$ cat config.mk
export PLATFORM = asap7
export DESIGN_NAME = uart_tx_ctrl
export DESIGN_NICKNAME = d
export VERILOG_FILES = /design/src/rtl/uart_pkg.sv /design/src/rtl/uart_tx_fifo.sv /design/src/rtl/uart_tx_ctrl.sv
export SDC_FILE = /design/constraint.sdc
export NUM_CORES = 1
export LEC_CHECK = 0
export ABC_AREA = 1
export BUFFER_PORTS_ARGS = -buffer_cell BUFx4_ASAP7_75t_R
export CORE_UTILIZATION = 65
export CORNER = BC
export DETAILED_ROUTE_END_ITERATION = 7
export GPL_ROUTABILITY_DRIVEN = 0
export MAX_ROUTING_LAYER = M5
export PLACE_DENSITY = 0.95
export RECOVER_POWER = 50
export SLEW_MARGIN = 20
export SYNTH_ARGS = -nofsm -noshare
export SYNTH_HDL_FRONTEND = slang
export SYNTH_SLANG_ARGS = --single-unit
$ cat constraint.sdc
# times in ps, capacitances in fF
create_clock -name clk -period 590 [get_ports clk]
set_input_delay 118 -clock clk [delete_from_list [all_inputs] [get_ports clk]]
set_output_delay 118 -clock clk [all_outputs]
set_load 1 [all_outputs]
$ cat src/rtl/uart_pkg.sv
// Shared definitions for the monitor UART transmit path: FSM state encoding and frame constants.
package uart_pkg;

  typedef enum logic [2:0] {
    ST_IDLE   = 3'd0,
    ST_START  = 3'd1,
    ST_DATA   = 3'd2,
    ST_PARITY = 3'd3,
    ST_STOP   = 3'd4
  } uart_state_t;

  localparam int         UART_DBITS    = 8;
  localparam logic [2:0] UART_BIT_LAST = 3'd7;

endpackage

$ cat src/rtl/uart_tx_fifo.sv
// Synchronous byte FIFO with wrap-bit pointers; writes on full and reads on empty are ignored.
module uart_tx_fifo #(
  parameter int DEPTH = 4,
  parameter int AW    = 2
) (
  input  logic       clk,
  input  logic       rst,
  input  logic       wr,
  input  logic       rd,
  input  logic [7:0] din,
  output logic [7:0] dout,
  output logic       full,
  output logic       empty
);

  logic [7:0] mem [DEPTH];
  logic [AW:0] wptr;
  logic [AW:0] rptr;
  logic        wr_ok;
  logic        rd_ok;

  assign full  = (wptr[AW] != rptr[AW]) && (wptr[AW-1:0] == rptr[AW-1:0]);
  assign empty = (wptr == rptr);
  assign wr_ok = wr && !full;
  assign rd_ok = rd && !empty;
  assign dout  = mem[rptr[AW-1:0]];

  always_ff @(posedge clk or posedge rst) begin
    if (rst) begin
      wptr <= '0;
      rptr <= '0;
    end else begin
      if (wr_ok) wptr <= wptr + 1'b1;
      if (rd_ok) rptr <= rptr + 1'b1;
    end
  end

  // Storage needs no reset: contents are meaningless once the pointers are cleared.
  always_ff @(posedge clk) begin
    if (wr_ok) mem[wptr[AW-1:0]] <= din;
  end

endmodule

$ cat src/rtl/uart_tx_ctrl.sv
// UART transmitter: FIFO-buffered bytes serialised as 8N1 frames paced by the shared baud timer.
// Define UART_TX_PARITY_EN to add an even-parity bit (8E1, 11 bit periods per frame).
module uart_tx_ctrl
  import uart_pkg::*;
#(
  parameter int FIFO_DEPTH = 4,
  parameter int FIFO_AW    = 2
) (
  input  logic       clk,
  input  logic       rst,
  input  logic       tx_wr,
  input  logic [7:0] tx_wdata,
  output logic       tx_full,
  output logic       tx_empty,
  output logic       tx_busy,
  output logic       tx_ovf,
  input  logic       tx_ovf_clr,
  output logic       uart_tm_en,
  input  logic       uart_tm_ov,
  output logic       txd
);

  uart_state_t           state, state_n;
  logic [UART_DBITS-1:0] shreg, shreg_n;
  logic [2:0]            bit_cnt, bit_cnt_n;
  logic                  txd_n;
  logic                  tm_en_n;
  logic                  pop;
  logic [7:0]            fifo_dout;
`ifdef UART_TX_PARITY_EN
  logic                  par, par_n;
`endif

  uart_tx_fifo #(
    .DEPTH (FIFO_DEPTH),
    .AW    (FIFO_AW)
  ) u_fifo (
    .clk   (clk),
    .rst   (rst),
    .wr    (tx_wr),
    .rd    (pop),
    .din   (tx_wdata),
    .dout  (fifo_dout),
    .full  (tx_full),
    .empty (tx_empty)
  );

  assign tx_busy = (state != ST_IDLE);

  always_comb begin
    state_n   = state;
    shreg_n   = shreg;
    bit_cnt_n = bit_cnt;
    txd_n     = txd;
    tm_en_n   = uart_tm_en;
    pop       = 1'b0;
`ifdef UART_TX_PARITY_EN
    par_n     = par;
`endif
    case (state)
      ST_IDLE: begin
        if (!tx_empty) begin
          pop     = 1'b1;
          shreg_n = fifo_dout;
          txd_n   = 1'b0;
          tm_en_n = 1'b1;
          state_n = ST_START;
        end
      end
      ST_START: begin
        if (uart_tm_ov) begin
          txd_n     = shreg[0];
          bit_cnt_n = '0;
`ifdef UART_TX_PARITY_EN
          par_n     = shreg[0];
`endif
          state_n   = ST_DATA;
        end
      end
      ST_DATA: begin
        if (uart_tm_ov) begin
          if (bit_cnt == UART_BIT_LAST) begin
`ifdef UART_TX_PARITY_EN
            txd_n   = par;
            state_n = ST_PARITY;
`else
            txd_n   = 1'b1;
            state_n = ST_STOP;
`endif
          end else begin
            shreg_n   = shreg >> 1;
            txd_n     = shreg[1];
            bit_cnt_n = bit_cnt + 3'd1;
`ifdef UART_TX_PARITY_EN
            par_n     = par ^ shreg[1];
`endif
          end
        end
      end
`ifdef UART_TX_PARITY_EN
      ST_PARITY: begin
        if (uart_tm_ov) begin
          txd_n   = 1'b1;
          state_n = ST_STOP;
        end
      end
`endif
      ST_STOP: begin
        // Chain straight into the next start bit so queued frames have no idle gap.
        if (uart_tm_ov) begin
          if (!tx_empty) begin
            pop     = 1'b1;
            shreg_n = fifo_dout;
            txd_n   = 1'b0;
            state_n = ST_START;
          end else begin
            txd_n   = 1'b1;
            tm_en_n = 1'b0;
            state_n = ST_IDLE;
          end
        end
      end
      default: begin
        txd_n   = 1'b1;
        tm_en_n = 1'b0;
        state_n = ST_IDLE;
      end
    endcase
  end

  always_ff @(posedge clk or posedge rst) begin
    if (rst) begin
      state      <= ST_IDLE;
      shreg      <= '0;
      bit_cnt    <= '0;
      txd        <= 1'b1;
      uart_tm_en <= 1'b0;
`ifdef UART_TX_PARITY_EN
      par        <= 1'b0;
`endif
    end else begin
      state      <= state_n;
      shreg      <= shreg_n;
      bit_cnt    <= bit_cnt_n;
      txd        <= txd_n;
      uart_tm_en <= tm_en_n;
`ifdef UART_TX_PARITY_EN
      par        <= par_n;
`endif
    end
  end

  always_ff @(posedge clk or posedge rst) begin
    if (rst) begin
      tx_ovf <= 1'b0;
    end else if (tx_wr && tx_full) begin
      tx_ovf <= 1'b1;
    end else if (tx_ovf_clr) begin
      tx_ovf <= 1'b0;
    end
  end

endmodule

# --- Word-level counts from Yosys, hierarchy flattened ---
# Memories as Yosys holds them, arrays and structs flattened.
# Index checks and enable logic that the tools add are counted.
word_totals:
  reg_bits: 23
  latchBits: 0
  ramBits: 32
  romBits: 0
  out_inout_bits: 6
  n_memories: 1
memory_table:
  columns: ["name", "depth", "word_bits", "rd", "rd_clocked_by_memory_dff", "wr", "line_no", "source"]
  rows:
  - ["u_fifo.mem", 4, 8, 1, 0, 1, "uart_tx_fifo.sv:16", "logic [7:0] mem [DEPTH];"]
op_classes:
  n_addsub: 3
  multipliers: 0
  div: 0
  magnitude_cmp: 0
  n_eq_ne: 14
  n_shift: 0
  mux: 34
  bitwise_logic: 1
  n_reduce_logical: 17
ops:
  columns: ["op", "count"]
  rows:
  - ["2-to-1 mux 8 bit", 4]
  - ["2-to-1 mux 3 bit", 8]
  - ["one-hot mux 8 bit (3 select lines)", 1]
  - ["2-to-1 mux 1 bit", 16]
  - ["AND reduction 4 bit", 4]
  - ["inequality test 2 bit, second input constant", 7]
  - ["one-hot mux 3 bit (4 select lines)", 1]
  - ["adder 3 x 1 -> 3 bit, second input constant", 3]
  - ["== test 3 bit, second input constant", 2]
  - ["one-hot mux 3 bit (2 select lines)", 1]
  - ["nonzero test 3 bit", 2]
  - ["AND reduction 5 bit", 1]
  - ["logical AND 1 bit", 4]
  - ["one-hot mux 1 bit (4 select lines)", 1]
  - ["nonzero test 2 bit", 2]
  - ["== test 3 x 1 -> 1 bit, second input constant", 1]
  - ["== test 3 x 2 -> 1 bit, second input constant", 1]
  - ["== test 3 bit", 1]
  - ["zero test 3 bit", 1]
  - ["one-hot mux 1 bit (3 select lines)", 1]
  - ["== test 2 bit", 1]
  - ["zero test 1 bit", 2]
  - ["one-hot mux 1 bit (2 select lines)", 1]
  - ["OR reduction 2 bit", 1]
  - ["other kinds (2)", 2]

# --- Longest topological paths before layout ---
# Gate-level depths: netlist of the first run.
logic_depth:
  ltp_word: 6
  mapped_depth: 8
  ltp_nobuf: 8

# --- Hierarchy ---
# A second synthesis of the first run with hierarchy kept.
unflattened:
  cells_unflattened: 400
  area_unflattened_um2: 53.844
modules_own_cells:
  columns: ["module", "instances", "cells_each", "area_each_um2"]
  rows:
  - ["uart_tx_fifo", 1, 272, 36.537]
  - ["uart_tx_ctrl", 1, 128, 17.306]

# --- Least setup slack after synthesis of the first run ---
# Ideal clock, no wire load.
synth_path:
  path_type: "register -> output"
  start: "reg u_fifo.wptr[1]"
  end: "out tx_empty"
  t_arrival_ps: 121.3
  path_slack_ps: 350.7
  path_stages_with_launch: 5
  path_cell_list: "DFFASRHQNx1 -> BUFx12f -> XNOR2x1 -> NAND2x2 -> NOR2x2"
synth_between:
  elab_chain_cells: 1
synth_lines:
  columns: ["item", "line_no", "source"]
  rows:
  - ["start, declared", "uart_tx_fifo.sv:17", "logic [AW:0] wptr;"]
  - ["start signal, assigned", "uart_tx_fifo.sv:33", "if (wr_ok) wptr <= wptr + 1'b1;"]
  - ["== test 3 bit", "uart_tx_fifo.sv:23", "assign empty = (wptr == rptr);"]
  - ["end, declared", "uart_tx_ctrl.sv:14", "output logic tx_empty,"]
# No other way between the ends.

# --- Worst setup path in the final report of the first run ---
# Ends and elaborated chain as after synthesis.

==> flow_metrics.py, run 1 <==
metrics = {
    "global_route": {
        "grt-ovfl-total": 0,
        "grt_max_degree": 24,
        "grt_first_pass_wirelength_um": 1307,
        "grt_pass1_vias": 2940,
        "grtUsageTotal_pct": 11.50,
    },
    "sta": {
        "slew_headroom_pct": 40.01,
        "worstMarginPinSlew_ps": 192.0,
        "tns_ps": 0,
        "rsz0062_at_grt": "no",
        "skew_ps": 5.785,
        "final.setup.worst_slack_ps": 195.8,
        "hold_violations": 0,
        "slew_violations": 0,
        "finalSetupViolations": 0,
        "whs_ps": 39.44,
        "fin_crit_sh_pct": 66.81,
        "min_period_ps": 394.2,
        "fmax_mhz": 2537,
    },
    "drt": {
        "drc_errors": 0,
        "firstDrtPassIters": 4,
        "drt-total-wl_um": 738,
        "ant_nets": 0,
        "drtIter0Drc": 51,
        "routedWlPerCell_um": 1.580,
        "dr_total_vias": 3044,
        "vias_per_cell": 6.518,
    },
    "synth": {
        "synth_xor_area_share_pct": 3.338,
        "ys.flop_type": "DFFHQNx1",
        "synth_top_cell_by_area": "DFFHQNx1",
        "synth_top_area_share_pct": 19.25,
        "async_flop_share_pct": 41.82,
        "synth_fa_ha_area_share_pct": 0.2707,
        "yosys_warnings": 1,
        "synth_comb_area_leader": "compound AO/OA/AOI/OAI gates",
        "yosysSeqAreaShare_pct": 37.23,
        "avgSynthCellArea_sq_um": 0.1314,
        "synthSimpleGateAreaFrac_pct": 24.24,
        "ys_seq_elements": 55,
        "synthTopCellsByArea": "DFFHQNx1 19%, DFFASRHQNx1 18%, OAI21x1 12%",
        "yosysUniqueCellTypes": 30,
        "syn_inst": 369,
        "synth_area_sq_um": 48.48,
        "synth-compound-area-share_pct": 26.20,
    },
    "worst_setup_path": {
        "cpLargestDelayFamily": "flip-flops",
        "cp.required_ps": 472,
        "crit_chain": "XNOR2x1 > NAND2x1 > NOR2x2 > BUFx4",
        "crit_path_end_kind": "output pin",
        "start_kind": "flip-flop",
        "worst-path-max-fanout": 20,
        "slowest_delay_ps": 118,
        "worstPathArrival_ps": 276,
        "slowest_stage": "DFFASRHQNx1",
        "criticalPathCategory": "flip-flop to output pin",
        "critical_path_buf_inv_count": 1,
    },
    "clock_network": {
        "cts-root-buf": "BUFx2",
        "clockBufferDepth": 2,
        "post_cts_resized": 0,
        "clkTransAtPathRegs_ps": 41,
        "numCtsBuffers": 5,
        "cts_setup_buffers": 0,
        "clkLatencyLatePin_ps": 45,
        "postCtsHoldBufs": 0,
        "clkSinkCount": 55,
        "htreeDepth": 2,
        "cts_tree": "built",
    },
    "floorplan": {
        "fp.dieH_um": 10.64,
        "row_count": 31,
        "dieArea_sq_um": 113.1,
        "die_w_um": 10.64,
        "start_util_pct": 67.46,
        "fp.coreArea_sq_um": 71.86,
        "ios": 19,
    },
    "cells_and_area": {
        "fin_nets": 417,
        "n_antenna_cell": 0,
        "areaGrowthSynthToFinish_pct": 7.700,
        "layout_commonest_cell": "INVx1",
        "ff_latch_area_sq_um": 18.05,
        "drive_above_1_share_pct": 17.28,
        "final_cell_mix": "58 x INVx1, 49 x OAI21x1, 39 x NAND2x1",
        "multi_input_area_sq_um": 26.14,
        "finish.utilization_pct": 72.65,
        "fillers": 366,
    },
    "pwr": {
        "cellPowerDensity_nw_per_um2": 18400,
        "clock_power_share_pct": 6.9,
        "p_int_uw": 511.4,
        "p_switching_uw": 449.0,
        "seq_power_share_pct": 33.6,
        "power.leakage_uw": 0.02664,
        "netSwitchingFraction_pct": 46.75,
        "pwr-share-comb_pct": 59.5,
        "ir_drop_uv": 4077,
        "total_power_uw": 960.4,
    },
    "run_status": {
        "status": "completed",
    },
    "place": {
        "portBuffers": 18,
        "dp_hpwl_um": 581.4,
        "pre_cts_slack_ps": 257.8,
    },
    "min_path": {
        "worstHoldPathType": "flip-flop to flip-flop",
    },
    "flow_run": {
        "drv_cap": 0,
    },
}
-- Yosys cell counts, types with 2 or more instances --
master	count
NAND3x1	20
INVx2	3
BUFx2	3
INVx1	58
NAND2x2	5
OA21x2	13
NOR2x2	2
BUFx12f	2
BUFx4f	2
OAI21x1	49
NOR2x1	37
BUFx3	4
NAND2x1	38
DFFASRHQNx1	23
AO21x1	27
XOR2x2	6
AOI21x1	22
DFFHQNx1	32
XNOR2x2	3
AND2x2	10
-- cells by family after synthesis --
family,count (synthesis)
other,1
AOI/OAI and AO/OA,116
adders and majority gates,1
DFF,55
buffers and inverters,73
xor gates and xnor gates,10
and+or+nand+nor,113
-- worst paths after layout --
| check | from | endpoint | slack (ps) | cells past startpoint |
|---|---|---|---|---|
| max | u_fifo.wptr[1]$_DFFE_PP0P_ | tx_empty | 196 | 4 |
| min | bit_cnt[1]$_DFFE_PP0P_ | bit_cnt[1]$_DFFE_PP0P_ | 39 | 1 |
| max reg2reg | u_fifo.wptr[1]$_DFFE_PP0P_ | u_fifo.mem[1][3]$_DFFE_PP_ | 256 | 5 |
| min reg2reg | bit_cnt[1]$_DFFE_PP0P_ | bit_cnt[1]$_DFFE_PP0P_ | 39 | 1 |
| max in group asynchronous | rst | txd$_DFFE_PP1P_ | 425 | 2 |
| min in group asynchronous | rst | shreg[6]$_DFFE_PP0P_ | 109 | 2 |
-- per-stage QoR --
stage          cells  area, sq um
2_1_floorplan    391        49.44
3_3_place_gp     459        51.61
3_5_place_dp     459        51.61
4_1_cts          467        52.27
5_1_grt          467        52.21
6_report         467        52.21
-- power by group through the flow --
stage | combinational (uW) | sequential, uW | clock, uW
CTS | 576 | 323 | 66.4
global route | 599 | 327 | 69.8
floorplan | 558 | 302 | 0
detailed placement | 574 | 328 | 0
finish | 572 | 323 | 65.9
global placement | 565 | 326 | 0
-- per-layer routing --
| metal | vias up | wire, um | track usage [%] |
|---|---|---|---|
| M6 | 0 | 0 | - |
| M3 | 133 | 399 | 18.97 |
| M5 | 0 | 16 | 2.063 |
| M1 | 1221 | - | - |
| M2 | 1673 | 272 | 20.00 |
| M4 | 17 | 51 | 1.659 |
| M7 | - | 0 | - |
-- area by class of cell --
type                    count  area share, %
tie cells                  23          1.927
multi-input cells         240          50.07
repair buffers             18          3.519
clock buffers               5         0.6981
well taps                  62          3.463
flip-flops and latches     55          34.57
inverters                  61          5.194
clock inverters             3         0.5585
-- state kept, by name, indices dropped and copies added, names as in the netlist --
register	cells
tx_ovf	1
bit_cnt	3
txd	1
u_fifo.mem	32
uart_tm_en	1
shreg	8
u_fifo.wptr	3
state	3
u_fifo.rptr	3
Note: power is estimated with default switching activity, not from simulation.
==> run 2, diff against run 1 <==
--- a/config.mk
+++ b/config.mk
@@ -7,12 +7,12 @@
 export LEC_CHECK = 0
 export ABC_AREA = 1
 export BUFFER_PORTS_ARGS = -buffer_cell BUFx4_ASAP7_75t_R
-export CORE_UTILIZATION = 65
+export CORE_UTILIZATION = 61
 export CORNER = BC
 export DETAILED_ROUTE_END_ITERATION = 7
 export GPL_ROUTABILITY_DRIVEN = 0
 export MAX_ROUTING_LAYER = M5
-export PLACE_DENSITY = 0.95
+export PLACE_DENSITY = 0.9
 export RECOVER_POWER = 50
 export SLEW_MARGIN = 20
 export SYNTH_ARGS = -nofsm -noshare
==> constraint.sdc (replaced) <==
# times in ps, capacitances in fF
create_clock -name clk -period 378 [get_ports clk]
set_input_delay 75.6 -clock clk [delete_from_list [all_inputs] [get_ports clk]]
set_output_delay 75.6 -clock clk [all_outputs]
set_load 1 [all_outputs]
==> run 2 against run 1 <==
Effect of this change: clock power rose to 2.5 times the previous value; via count rose by 0.56%; global-route usage fell by 0.99 points; flip-flop and latch count did not move; count of clock-buffer cells in the layout rose by 2; final area rose by 1.5%; critical path type unchanged; largest power group unchanged.
==> flow_metrics.py, run 2 (synthesis gave the netlist of run 1 again) <==
metrics = {
    "run_status": {
        "status": "completed",
    },
    "floorplan": {
        "die_w_um": 10.91,
        "dieArea_sq_um": 119.1,
        "start_util_pct": 63.36,
        "fp.dieH_um": 10.91,
        "ios": 19,
        "row_count": 32,
        "fp.coreArea_sq_um": 76.52,
    },
    "worst_setup_path": {
        "cp.required_ps": 302,
        "worst-path-max-fanout": 14,
        "start_kind": "flip-flop",
        "worstPathArrival_ps": 227,
        "crit_path_end_kind": "output pin",
        "criticalPathCategory": "flip-flop to output pin",
    },
    "place": {
        "dp_hpwl_um": 581.2,
        "placed_cells": 463,
        "portBuffers": 18,
    },
    "clock_network": {
        "cts_tree": "built",
        "postCtsHoldBufs": 0,
        "clockBufferDepth": 2,
        "clkTransAtPathRegs_ps": 39,
        "clkLatencyLatePin_ps": 45,
        "htreeDepth": 2,
        "post_cts_resized": 0,
        "numCtsBuffers": 5,
        "clkSinkCount": 55,
        "cts_setup_buffers": 0,
        "cts-root-buf": "BUFx2",
    },
    "drt": {
        "firstDrtPassIters": 3,
        "ant_nets": 0,
        "dr_total_vias": 3061,
        "routedWlPerCell_um": 1.575,
        "drtIter0Drc": 70,
        "drt-total-wl_um": 742,
        "vias_per_cell": 6.499,
        "drc_errors": 0,
    },
    "sta": {
        "slew_headroom_pct": 53.49,
        "min_period_ps": 302.1,
        "tns_ps": 0,
        "fmax_mhz": 3310,
        "fin_crit_sh_pct": 79.93,
        "worstMarginPinSlew_ps": 148.8,
        "slew_violations": 0,
        "finalSetupViolations": 0,
        "hold_violations": 0,
        "rsz0062_at_grt": "no",
        "skew_ps": 5.677,
    },
    "flow_run": {
        "drv_cap": 0,
    },
    "pwr": {
        "cellPowerDensity_nw_per_um2": 29390,
        "ir_drop_uv": 8644,
        "power.leakage_uw": 0.02742,
    },
    "cells_and_area": {
        "final_cell_mix": "59 x INVx1, 49 x OAI21x1, 40 x NAND2x1",
        "n_antenna_cell": 0,
        "drive_above_1_share_pct": 17.20,
        "fillers": 391,
        "areaGrowthSynthToFinish_pct": 9.355,
        "ff_latch_area_sq_um": 18.05,
        "fin_nets": 419,
        "layout_commonest_cell": "INVx1",
        "largest_reg_flops": 32,
        "stdcell_count": 471,
        "finish.utilization_pct": 69.28,
        "multi_input_area_sq_um": 26.08,
    },
    "global_route": {
        "grt-ovfl-total": 0,
        "grt_first_pass_wirelength_um": 1303,
        "grt_max_degree": 24,
        "grt_pass1_vias": 2870,
        "grtUsageTotal_pct": 10.50,
    },
    "min_path": {
        "worstHoldPathType": "flip-flop to flip-flop",
    },
}
-- run 2: final cells by class --
type                            instances  area share (%)
Inverter                               61           5.088
Sequential cell                        55           34.05
Tie cell                               23           1.898
Timing Repair Buffer                   20           3.768
Tap cell                               64           3.520
Clock inverter                          1          0.1375
Clock buffer                            7           2.338
Multi-Input combinational cell        240           49.20
-- run 2: path summary, 6_finish.rpt --
path | from | to | slack, ps | cells after the start
setup / recovery | u_fifo.rptr[0]$_DFFE_PP0P_ | tx_empty | 76 | 4
hold / removal | bit_cnt[1]$_DFFE_PP0P_ | bit_cnt[1]$_DFFE_PP0P_ | 40 | 1
setup reg to reg | u_fifo.rptr[0]$_DFFE_PP0P_ | u_fifo.mem[0][6]$_DFFE_PP_ | 96 | 6
hold reg to reg | bit_cnt[1]$_DFFE_PP0P_ | bit_cnt[1]$_DFFE_PP0P_ | 40 | 1
max in group asynchronous | rst | txd$_DFFE_PP1P_ | 256 | 2
min in group asynchronous | rst | bit_cnt[1]$_DFFE_PP0P_ | 66 | 2
-- run 2: critical path, stage by stage, from the launching register on --
cell	delay (ps)
DFFASRHQNx1	82
XNOR2x2	38
NAND2x1	20
NOR2x2	17
BUFx4	23
-- run 2: power by group --
part | internal (uW) | switching (uW) | total, uW
combinational | 363 | 547 | 910
sequential | 406 | 76.3 | 482
clock | 90.8 | 74.3 | 165
-- run 2: metal layers --
metal  wire (um)  track usage (%)  up-vias
M1             -                -     1225
M2           296            19.09     1688
M3           378            16.49      130
M4            52            1.605       18
M5            13            1.944        0
M6             0                -        0
M7             0                -        -
-- run 2: metrics by stage --
step	power (uW)	hold slack, ps	worst slack (ps)	cell area, sq um
final	1558	40.30	75.86	53.01
after global routing	1615	40.95	70.37	53.01
after CTS	1567	40.33	84.85	53.16
after detailed placement	1407	40.46	106.4	51.85
after global placement	1391	40.12	110.8	51.85
after floorplan	1343	38.74	179.6	49.44
==> run 3, diff against run 2 <==
--- a/config.mk
+++ b/config.mk
@@ -5,14 +5,14 @@
 export SDC_FILE = /design/constraint.sdc
 export NUM_CORES = 1
 export LEC_CHECK = 0
-export ABC_AREA = 1
+export ABC_AREA = 0
 export BUFFER_PORTS_ARGS = -buffer_cell BUFx4_ASAP7_75t_R
 export CORE_UTILIZATION = 61
 export CORNER = BC
 export DETAILED_ROUTE_END_ITERATION = 7
 export GPL_ROUTABILITY_DRIVEN = 0
 export MAX_ROUTING_LAYER = M5
-export PLACE_DENSITY = 0.9
+export PLACE_DENSITY = 0.91
 export RECOVER_POWER = 50
 export SLEW_MARGIN = 20
 export SYNTH_ARGS = -nofsm -noshare
==> constraint.sdc (replaced) <==
# times in ps, capacitances in fF
create_clock -name clk -period 300 [get_ports clk]
set_input_delay 60 -clock clk [delete_from_list [all_inputs] [get_ports clk]]
set_output_delay 60 -clock clk [all_outputs]
set_load 1 [all_outputs]
==> run 3 against run 2 <==
Effect of this change: first-iteration DRC count shrank 5.7%; global-route usage shrank 0.081 points; cell count shrank 15%; synthesized area shrank 14%; critical endpoint is now tx_full; largest cell class unchanged.
==> flow_metrics.py, run 3 <==
metrics = {
    "drt": {
        "dr_total_vias": 2647,
        "wirelength_m2_um": 251,
        "m3WireLength_um": 326,
        "drc_errors": 0,
        "firstDrtPassIters": 5,
        "drtIter0Drc": 66,
        "vias_per_cell": 6.618,
        "drt-total-wl_um": 638,
        "routedWlPerCell_um": 1.595,
        "routed-wl-m4_um": 45,
        "ant_nets": 0,
    },
    "clock_network": {
        "clkSinkCount": 55,
        "clockBufferDepth": 2,
        "cts_setup_buffers": 0,
        "numCtsBuffers": 5,
        "clkTransAtPathRegs_ps": 35,
        "postCtsHoldBufs": 0,
        "clkLatencyLatePin_ps": 43,
        "post_cts_resized": 0,
        "cts_tree": "built",
        "cts-root-buf": "BUFx2",
        "htreeDepth": 2,
    },
    "synth": {
        "ys.flop_type": "DFFHQNx1",
        "synthTopCellsByArea": "DFFHQNx1 22%, DFFASRHQNx1 21%, AO21x1 8.4%",
        "yosys_warnings": 1,
        "async_flop_share_pct": 41.82,
        "synth_top_area_share_pct": 22.45,
        "yosys-top-cells-count": "41 x INVx1, 40 x AO21x1, 32 x DFFHQNx1, 32 x NOR2x1, 26 x NAND2x1",
        "yosysUniqueCellTypes": 37,
        "yosysSeqAreaShare_pct": 43.42,
        "synthMostInstantiatedCell": "INVx1",
        "synth_area_sq_um": 41.57,
        "avgSynthCellArea_sq_um": 0.1332,
        "ys_seq_elements": 55,
        "syn_inst": 312,
        "synth_top_cell_by_area": "DFFHQNx1",
    },
    "cells_and_area": {
        "fin_nets": 352,
        "n_antenna_cell": 0,
        "stdcell_count": 400,
        "fillers": 347,
        "multi_input_area_sq_um": 19.45,
        "drive_above_1_share_pct": 24.41,
        "final_cell_mix": "41 x INVx1, 40 x AO21x1, 32 x NOR2x1, 32 x DFFHQNx1, 26 x NAND2x1",
        "largest_reg_flops": 32,
        "layout_commonest_cell": "INVx1",
        "areaGrowthSynthToFinish_pct": 8.522,
        "ff_latch_area_sq_um": 18.05,
    },
    "place": {
        "dp_hpwl_um": 448.8,
        "placed_cells": 392,
        "portBuffers": 18,
        "pre_cts_slack_ps": 72.09,
    },
    "pwr": {
        "p_switching_uw": 637.4,
        "pwr-share-comb_pct": 52.4,
        "netSwitchingFraction_pct": 36.46,
        "power.leakage_uw": 0.02401,
        "ir_drop_uv": 8831,
        "cellPowerDensity_nw_per_um2": 38750,
        "clock_power_share_pct": 9.5,
        "p_int_uw": 1111,
        "seq_power_share_pct": 38.1,
    },
    "floorplan": {
        "fp.dieH_um": 10.25,
        "dieArea_sq_um": 105.1,
        "die_w_um": 10.25,
        "start_util_pct": 62.52,
        "ios": 19,
        "row_count": 30,
        "fp.coreArea_sq_um": 66.48,
    },
    "sta": {
        "finalSetupViolations": 0,
        "min_period_ps": 274.1,
        "tns_ps": 0,
        "slew_headroom_pct": 55.44,
        "final.setup.worst_slack_ps": 25.86,
        "skew_ps": 4.070,
        "fmax_mhz": 3648,
        "rsz0062_at_grt": "no",
        "worstMarginPinSlew_ps": 142.6,
        "fin_crit_sh_pct": 91.38,
        "slew_violations": 0,
        "hold_violations": 0,
    },
    "global_route": {
        "grt.m3_usage_pct": 16.03,
        "busiest_layer": "M2",
        "grt_max_degree": 34,
        "grt_util_m2_pct": 18.76,
        "use_m4_pct": 1.951,
        "grt_pass1_vias": 2434,
        "grt_first_pass_wirelength_um": 1077,
        "grtUsageTotal_pct": 10.42,
        "grt-ovfl-total": 0,
    },
    "run_status": {
        "status": "completed",
    },
    "worst_setup_path": {
        "r2r-start": "u_fifo.rptr[0]$_DFFE_PP0P_",
        "crit_path_end_kind": "output pin",
        "r2r_slack_ps": 46,
        "reg2reg_depth": 7,
        "start_kind": "flip-flop",
        "startpoint": "u_fifo.rptr[0]$_DFFE_PP0P_",
        "worstReg2RegEnd": "u_fifo.mem[3][2]$_DFFE_PP_",
        "worstPathArrival_ps": 214,
        "criticalPathCategory": "flip-flop to output pin",
        "crit_path_end": "tx_full",
        "worst-path-max-fanout": 11,
        "cp.required_ps": 240,
    },
    "flow_run": {
        "drv_cap": 0,
    },
    "min_path": {
        "worstHoldPathType": "input port to flip-flop",
    },
}
-- run 3: cell count changes in the layout (fill, tap and decap cells not counted), moves of 6 or more --
cell / previous run / this run
OA211x2: 0 / 16
AND4x1: 0 / 6
AND2x2: 10 / 2
NAND3x1: 20 / 0
OR3x1: 0 / 11
AO21x1: 27 / 40
INVx1: 59 / 41
AOI21x1: 22 / 1
NAND2x1: 40 / 26
OAI21x1: 49 / 2
OA21x2: 13 / 21
-- run 3: how the worst min path moves through the flow --
stage	start	end	slack, ps	cells after the start
finish	tx_ovf_clr	tx_ovf$_DFFE_PP0P_	21	2
global route	tx_ovf_clr	tx_ovf$_DFFE_PP0P_	19	2
CTS	tx_ovf_clr	tx_ovf$_DFFE_PP0P_	21	2
detailed placement	tx_ovf$_DFFE_PP0P_	tx_ovf$_DFFE_PP0P_	39	1
global placement	txd$_DFFE_PP1P_	txd$_DFFE_PP1P_	38	1
floorplan	tx_ovf$_DFFE_PP0P_	tx_ovf$_DFFE_PP0P_	37	1
-- run 3: power by group through the flow --
stage                     logic [uW]  registers [uW]  clock network (uW)
after CTS                        915             666                 166
after floorplan                  903             635                   0
after detailed placement         913             676                   0
final                            916             667                 166
after global placement           898             673                   0
after global routing             955             676                 173
-- run 3: final cells by class --
cell class	instances	share of cell area [%]
tie cells	23	2.230
clock inverters	1	0.1293
clock buffers	7	2.036
multi-input cells	192	43.12
inverters	42	4.169
well taps	60	3.878
flip-flops and latches	55	40.01
repair buffers	20	4.428
-- run 3: kinds of logic (layout without fill, tap and decap cells) --
| group | count (synthesis) | count (layout) | synth area share [%] |
|---|---|---|---|
| XOR/XNOR | 12 | 12 | 4.735 |
| AO/OA/AOI/OAI | 89 | 89 | 22.20 |
| AND/OR/NAND/NOR | 90 | 90 | 19.57 |
| flip-flops | 55 | 55 | 43.42 |
| buffers and inverters | 64 | 70 | 9.646 |
| other | 1 | 23 | 0.1052 |
| adder cells (fa/ha/maj) | 1 | 1 | 0.3157 |
-- run 3: per-stage QoR --
step	instance area, sq um	hold WS (ps)	total power, uW	util [%]
5_1_grt	45.11	19.08	1804	67.85
3_3_place_gp	44.16	38.27	1571	66.43
2_1_floorplan	42.53	37.00	1538	-
3_5_place_dp	44.16	39.44	1589	66.43
4_1_cts	45.14	20.58	1748	67.89
6_report	45.11	21.22	1748	67.85
-- run 3: critical path, cell delays in order (launching register included) --
cell	delay (ps)
DFFASRHQNx1	72
XOR2x1	28
OR3x1	39
INVx4	11
BUFx4	19
-- run 3: routing by layer --
metal  part of all wire (%)  vias to the layer above
M1                        -                     1052
M2                       39                     1451
M3                       51                      128
M4                      7.1                       16
M5                      2.2                        0
M6                        0                        0
M7                        0                        -
